$ cat config.mk
export PLATFORM = asap7
export DESIGN_NAME = sram_write_cmd_gen
export DESIGN_NICKNAME = d
export VERILOG_FILES = /design/src/rtl/sram_write_cmd_gen.sv
export SDC_FILE = /design/constraint.sdc
export NUM_CORES = 1
export LEC_CHECK = 0
export ABC_AREA = 1
export BUFFER_PORTS_ARGS = -buffer_cell BUFx2_ASAP7_75t_R
export CORE_UTILIZATION = 40
export CORNER = TC
export CTS_CLUSTER_DIAMETER = 30
export DETAILED_ROUTE_END_ITERATION = 8
export HOLD_SLACK_MARGIN = 15.0
export PLACE_DENSITY = 0.59
export SETUP_SLACK_MARGIN = 40.0
export SLEW_MARGIN = 20
export SYNTH_ARGS = -nofsm -noshare
export SYNTH_HDL_FRONTEND = slang
export SYNTH_SLANG_ARGS = --single-unit
$ cat constraint.sdc
# times in ps, capacitances in fF
create_clock -name i_clk -period 690 [get_ports i_clk]
set_input_delay 34.5 -clock i_clk [delete_from_list [all_inputs] [get_ports i_clk]]
set_output_delay 34.5 -clock i_clk [all_outputs]
set_load 0.5 [all_outputs]
$ cat src/rtl/sram_write_cmd_gen.sv
// ============================================================================
// sram_write_cmd_gen : turns one fill request into DRAM line reads and
// pad / linear commands for the SRAM write collector.   Rev 1.0
// ============================================================================
`default_nettype none

module sram_write_cmd_gen #(
  parameter int GBW   = 32,
  parameter int LBW   = 15,
  parameter int CSIZE = 32,
  parameter int VSIZE = 32,
  localparam int CC_BW  = $clog2(CSIZE),
  localparam int CV_BW1 = $clog2(VSIZE + 1),
  localparam int LW     = LBW + 1
) (
  input  logic              i_clk,
  input  logic              i_rst,
  input  logic              i_req_rdy,
  output logic              o_req_ack,
  input  logic              i_which,
  input  logic [GBW-1:0]    i_addr,
  input  logic [LW-1:0]     i_len,
  input  logic [LW-1:0]     i_padf,
  input  logic [LW-1:0]     i_padb,
  output logic              o_dramra_rdy,
  input  logic              i_dramra_ack,
  output logic [GBW-CC_BW-1:0] o_dramra,
  output logic              o_cmd_rdy,
  input  logic              i_cmd_ack,
  output logic              o_which,
  output logic [1:0]        o_cmd_type,
  output logic              o_cmd_islast,
  output logic [CC_BW-1:0]  o_cmd_addrofs,
  output logic [CV_BW1-1:0] o_cmd_len
);

  typedef enum logic [1:0] {
    S_IDLE = 2'd0,
    S_PADF = 2'd1,
    S_LINE = 2'd2,
    S_PADB = 2'd3
  } state_t;

  localparam logic [LW-1:0]    c_VSIZE = LW'(VSIZE);
  localparam logic [CC_BW:0]   c_CSIZE = (CC_BW + 1)'(CSIZE);

  state_t              r_state, w_nxt;
  logic                r_which;
  logic [GBW-1:0]      r_cur;
  logic [LW-1:0]       r_padf, r_len, r_padb;
  logic                r_first;

  logic                r_cmd_rdy, r_cmd_last, r_cmd_which, r_dramra_rdy;
  logic [1:0]          r_cmd_type;
  logic [CC_BW-1:0]    r_cmd_ofs;
  logic [CV_BW1-1:0]   r_cmd_len;
  logic [GBW-CC_BW-1:0] r_dramra;

  logic [CC_BW-1:0]    w_ofs;
  logic [CC_BW:0]      w_room;
  logic [LW-1:0]       w_rem, w_vmin, w_lmin;
  logic                w_line_last, w_new_line, w_slot, w_dslot;
  logic                w_load, w_ld_last, w_ld_dram;
  logic [1:0]          w_ld_type;
  logic [LW-1:0]       w_ld_len;
  logic [CC_BW-1:0]    w_ld_ofs;

  assign w_ofs   = r_cur[CC_BW-1:0];
  assign w_room  = c_CSIZE - {1'b0, w_ofs};
  assign w_slot  = !r_cmd_rdy || i_cmd_ack;
  assign w_dslot = !r_dramra_rdy || i_dramra_ack;

  always_comb begin
    w_rem = r_padb;
    case (r_state)
      S_PADF:  w_rem = r_padf;
      S_LINE:  w_rem = r_len;
      default: w_rem = r_padb;
    endcase
  end

  assign w_vmin      = (w_rem < c_VSIZE) ? w_rem : c_VSIZE;
  assign w_lmin      = (w_vmin < LW'(w_room)) ? w_vmin : LW'(w_room);
  assign w_line_last = (({1'b0, w_ofs} + w_lmin[CC_BW:0]) == c_CSIZE) || (w_lmin == w_rem);
  // A line fetch goes out with the first linear command and at every line start.
  assign w_new_line  = r_first || (w_ofs == '0);

  always_comb begin
    w_nxt     = r_state;
    o_req_ack = 1'b0;
    w_load    = 1'b0;
    w_ld_type = 2'd2;
    w_ld_len  = w_vmin;
    w_ld_ofs  = '0;
    w_ld_last = 1'b0;
    w_ld_dram = 1'b0;
    case (r_state)
      S_IDLE: begin
        o_req_ack = i_req_rdy;
        if (i_req_rdy) begin
          if (i_padf != '0)      w_nxt = S_PADF;
          else if (i_len != '0)  w_nxt = S_LINE;
          else if (i_padb != '0) w_nxt = S_PADB;
        end
      end
      S_PADF: begin
        if (w_slot) begin
          w_load = 1'b1;
          if (w_vmin == w_rem) begin
            if (r_len != '0)       w_nxt = S_LINE;
            else if (r_padb != '0) w_nxt = S_PADB;
            else                   w_nxt = S_IDLE;
          end
        end
      end
      S_LINE: begin
        if (w_slot && (!w_new_line || w_dslot)) begin
          w_load    = 1'b1;
          w_ld_type = 2'd0;
          w_ld_len  = w_lmin;
          w_ld_ofs  = w_ofs;
          w_ld_last = w_line_last;
          w_ld_dram = w_new_line;
          if (w_lmin == w_rem) w_nxt = (r_padb != '0) ? S_PADB : S_IDLE;
        end
      end
      default: begin
        if (w_slot) begin
          w_load = 1'b1;
          if (w_vmin == w_rem) w_nxt = S_IDLE;
        end
      end
    endcase
  end

  always_ff @(posedge i_clk or negedge i_rst) begin
    if (!i_rst) r_state <= S_IDLE;
    else        r_state <= w_nxt;
  end

  always_ff @(posedge i_clk or negedge i_rst) begin
    if (!i_rst) begin
      r_which      <= 1'b0;
      r_cur        <= '0;
      r_padf       <= '0;
      r_len        <= '0;
      r_padb       <= '0;
      r_first      <= 1'b0;
      r_cmd_rdy    <= 1'b0;
      r_cmd_type   <= 2'd0;
      r_cmd_ofs    <= '0;
      r_cmd_len    <= '0;
      r_cmd_last   <= 1'b0;
      r_cmd_which  <= 1'b0;
      r_dramra_rdy <= 1'b0;
      r_dramra     <= '0;
    end else begin
      if (r_cmd_rdy && i_cmd_ack)       r_cmd_rdy    <= 1'b0;
      if (r_dramra_rdy && i_dramra_ack) r_dramra_rdy <= 1'b0;
      if (r_state == S_IDLE && i_req_rdy) begin
        r_which <= i_which;
        r_cur   <= i_addr;
        r_padf  <= i_padf;
        r_len   <= i_len;
        r_padb  <= i_padb;
        r_first <= 1'b1;
      end
      if (w_load) begin
        r_cmd_rdy   <= 1'b1;
        r_cmd_type  <= w_ld_type;
        r_cmd_ofs   <= w_ld_ofs;
        r_cmd_len   <= w_ld_len[CV_BW1-1:0];
        r_cmd_last  <= w_ld_last;
        r_cmd_which <= r_which;
        case (r_state)
          S_PADF: r_padf <= r_padf - w_ld_len;
          S_LINE: begin
            r_len   <= r_len - w_ld_len;
            r_cur   <= r_cur + GBW'(w_ld_len);
            r_first <= 1'b0;
          end
          default: r_padb <= r_padb - w_ld_len;
        endcase
      end
      if (w_load && w_ld_dram) begin
        r_dramra_rdy <= 1'b1;
        r_dramra     <= r_cur[GBW-1:CC_BW];
      end
    end
  end

  assign o_cmd_rdy     = r_cmd_rdy;
  assign o_cmd_type    = r_cmd_type;
  assign o_cmd_addrofs = r_cmd_ofs;
  assign o_cmd_len     = r_cmd_len;
  assign o_cmd_islast  = r_cmd_last;
  assign o_which       = r_cmd_which;
  assign o_dramra_rdy  = r_dramra_rdy;
  assign o_dramra      = r_dramra;

endmodule

`default_nettype wire

==> summary.txt <==
Floorplanning
  – IO Pins: 131
  – Initial core utilization: 40.39%
  – Die Y: 21.83 um
  – Num rows: 73
  – Total die area: 476.6 um2
  – Die W: 21.83 um
  – CORE AREA: 389.5 um2

Drt
  – Routed Wire Length: 4339 um
  – Final antenna-violating net count: 0
  – Total iterations of the first detailed-routing run: 4
  – Via count: 13890
  – Drt first-iter violations: 271
  – Residual DRC: 0
  – M4 Routed Length: 389 um
  – M2 WL: 1671 um
  – M3 WL post-DR: 2165 um
  – DR vias/cell: 6.834
  – Mean routed wirelength per cell: 2.135 um

Timing
  – Worst clock skew: 6.349 ps
  – Final worst slack: 44.81 ps
  – Period minus WS final: 645.2 ps
  – Count of final hold-check violations: 0
  – Worst-Margin Slew: 198.2 ps
  – Final hold slack: 20.34 ps
  – RSZ-0062 raised after global routing: true
  – F_max: 1.550 GHz
  – Slew headroom: 38.05%
  – Final setup fails: 0
  – Max Transition Viols Final: 0
  – Final worst-path cycle share: 93.51%

Yosys
  – Yosys top cell area share: 30.60%
  – Sequential share of the synthesized area: 30.60%
  – Syn_area_per_cell: 0.1213 um2
  – Synth Register Bits: 127
  – Synth Flop Type: DFFASRHQNx1
  – Synthesized instance count: 1297
  – Fraction of registers with async set or reset after synthesis: 100.0%
  – Netlist cell types: 45
  – Complex-gate fraction of the synthesized area: 26.17%
  – Count leader, synth: INVx1
  – Yosys warning total: 1
  – Synth area leaders: DFFASRHQNx1 31%, NAND2x1 8.3%, NOR2x1 7.7%
  – Xor/xnor cell area share of the yosys netlist: 3.901%
  – Adder-cell area share of the yosys netlist: 0.4726%
  – Synthesized area: 157.3 um2
  – Simple-gate share of the synthesized area: 30.07%
  – Yosys top cell by area: DFFASRHQNx1
  – Largest family of logic cells by synthesized area: simple AND/OR/NAND/NOR gates
  – Synth top cells by count: 202 x INVx1, 149 x NAND2x1, 138 x NOR2x1, 127 x DFFASRHQNx1, 118 x AO21x1

Power
  – Final Power: 1.280 mW
  – P_leak: 172.2 nW
  – Pwr dens: 6158 nW/um2
  – VDD IR max: 2414 uV

Placement
  – Routability cong.: 0.6262
  – DP Area: 176.2 um2
  – IO buf count: 129
  – DP Cell Count: 1689
  – Post-DP HPWL: 3157 um
  – Pre-CTS setup slack: -10.05 ps

Worst setup path
  – Worst R2R End: r_padf[14]
  – CP required: 757 ps
  – Path depth of the worst reg2reg path: 23
  – CP Capture Type: register
  – R2r setup slk: 45 ps
  – Reg-to-Reg Start: r_state[1]
  – Worst Path Class, Setup: register to register
  – CP Max Fanout: 7
  – Arrival @ worst endpoint: 712 ps
  – Crit start category: register

CTS
  – Root cell of the clock tree: BUFx4
  – CTS tree: built
  – Total clock sinks: 127
  – Clock-pin slew reported for the worst setup and hold paths after clock tree synthesis: 16 ps
  – CTS HTree Levels: 4
  – Worst-case clock buffer depth: 2
  – Cts bufs inserted: 17
  – Latest clock arrival within the worst-skew pair: 89 ps

Global routing
  – Busiest layer in global routing: M2
  – Global route total overflow: 0
  – First-pass GRT wire length: 6672 um
  – M3 Track Usage GR: 22.53%
  – Number of global-route vias before repair: 12570
  – Pin count of the biggest net entering global routing: 60
  – GR Util M4: 2.414%
  – M2 Use GR: 26.35%
  – GRT Overall Usage: 11.06%

Hold path
  – Hold Path End: r_cur[6]
  – WHS Path Cells: 6
  – Hold Crit Start: i_addr[6]
  – Type of the worst min-delay path: primary input to register

Final layout
  – Nets@finish: 1962
  – Post-route insts no fill: 2032
  – Finished layout cell area: 207.9 um2
  – Antenna Diode Count: 0
  – P&R area growth vs syn: 32.12%
  – Ratio of cells with drive above 1 in the final layout: 36.80%

Run
  – Max-cap viol count: 0

Outcome
  – Status: complete, no violations
## layout by cell type (no fill, tap or decap), types with 23 or more instances in the layout
cell           n
BUFx3        102
AO21x1       117
DFFASRHQNx1  127
NAND2x1      142
TIEHIx1      127
AND3x1        44
BUFx2        371
OAI21x1       90
INVx1        199
AOI21x1       80
NAND2x2       23
NOR2x1       130
AND2x2        49
XOR2x2        33
## how the worst max path moves through the flow
| stage | cells after the start | from | slack [ps] | end |
|---|---|---|---|---|
| floorplan | 24 | r_state[1] | 40 | r_cur[15] |
| global placement | 21 | r_state[0] | 2 | r_cur[15] |
| detailed placement | 21 | r_state[0] | -10 | r_cur[15] |
| CTS | 22 | r_state[1] | 40 | r_cur[29] |
| global route | 24 | r_state[1] | 21 | r_cur[22] |
| finish | 23 | r_state[1] | 45 | r_padf[14] |
## per-layer routing
metal	share of wire, %	vias up
M1	-	5291
M2	39	7654
M3	50	838
M4	9.0	103
M5	2.6	0
M6	0	0
M7	0	-
## where the power goes
part / switching, mW / internal [mW] / total, mW
combinational: 0.393 / 0.333 / 0.726
sequential: 0.0492 / 0.263 / 0.312
clock: 0.102 / 0.141 / 0.243
total: 0.544 / 0.736 / 1.28
## critical path, cell delays in order, from the launching register on
cell and delay [ps]:
DFFASRHQNx1 60, BUFx6f 27, XOR2x2 41, AOI21x1 24, NOR2x1 24, NAND2x2 26
NOR2x2 26, NAND3x1 30, OAI21x1 20, INVx2 11, OAI21x1 15, AOI21x1 19
BUFx6f 26, AND2x4 21, OAI21x1 18, NAND2x2 27, NAND2x2 13, FAx1 36
MAJx2 37, OAI21x1 14, AOI21x1 35, NAND3x1 22, XOR2x1 29, AOI21x1 14
## sequential cells by signal, indices dropped and copies added (netlist names)
signal / count
r_first: 1
r_len: 16
r_which: 1
r_state: 2
o_cmd_type: 1
o_cmd_len: 6
o_dramra: 27
o_cmd_islast: 1
o_which: 1
r_padb: 16
o_cmd_addrofs: 5
o_cmd_rdy: 1
o_dramra_rdy: 1
r_padf: 16
r_cur: 32
## through the flow
| step | TNS, ps | util (%) |
|---|---|---|
| 2_1_floorplan | 0 | - |
| 3_3_place_gp | 0 | 45.22 |
| 3_5_place_dp | -43.57 | 45.22 |
| 4_1_cts | 0 | 51.67 |
| 5_1_grt | 0 | 53.36 |
| 6_report | 0 | 53.36 |
## cells by family after synthesis
family	after synthesis
AOI/OAI and AO/OA	374
and+or+nand+nor	488
DFF	127
xor gates and xnor gates	38
other	2
buffers and inverters	264
adders and majority gates	4
## what timing repair did
item | CTS | global route
cloned | 1 | 0
pin swaps | 22 | 65
hold buffers | 227 | 18
setup buffers | 25 | 40
setup endpoints to repair | 56 | 56
endpoints found under the hold margin | 164 | 16
## final cells by class
cell class | count | area [um2]
fill | 2161 | 181.7
multi-input combinational | 905 | 96.91
sequential | 127 | 48.14
timing repair buffer | 486 | 37.86
inverter | 208 | 9.317
tie | 128 | 5.599
clock buffer | 24 | 4.549
tap | 146 | 4.257
clock inverter | 8 | 1.225
Power figures use the tool's default switching activity.
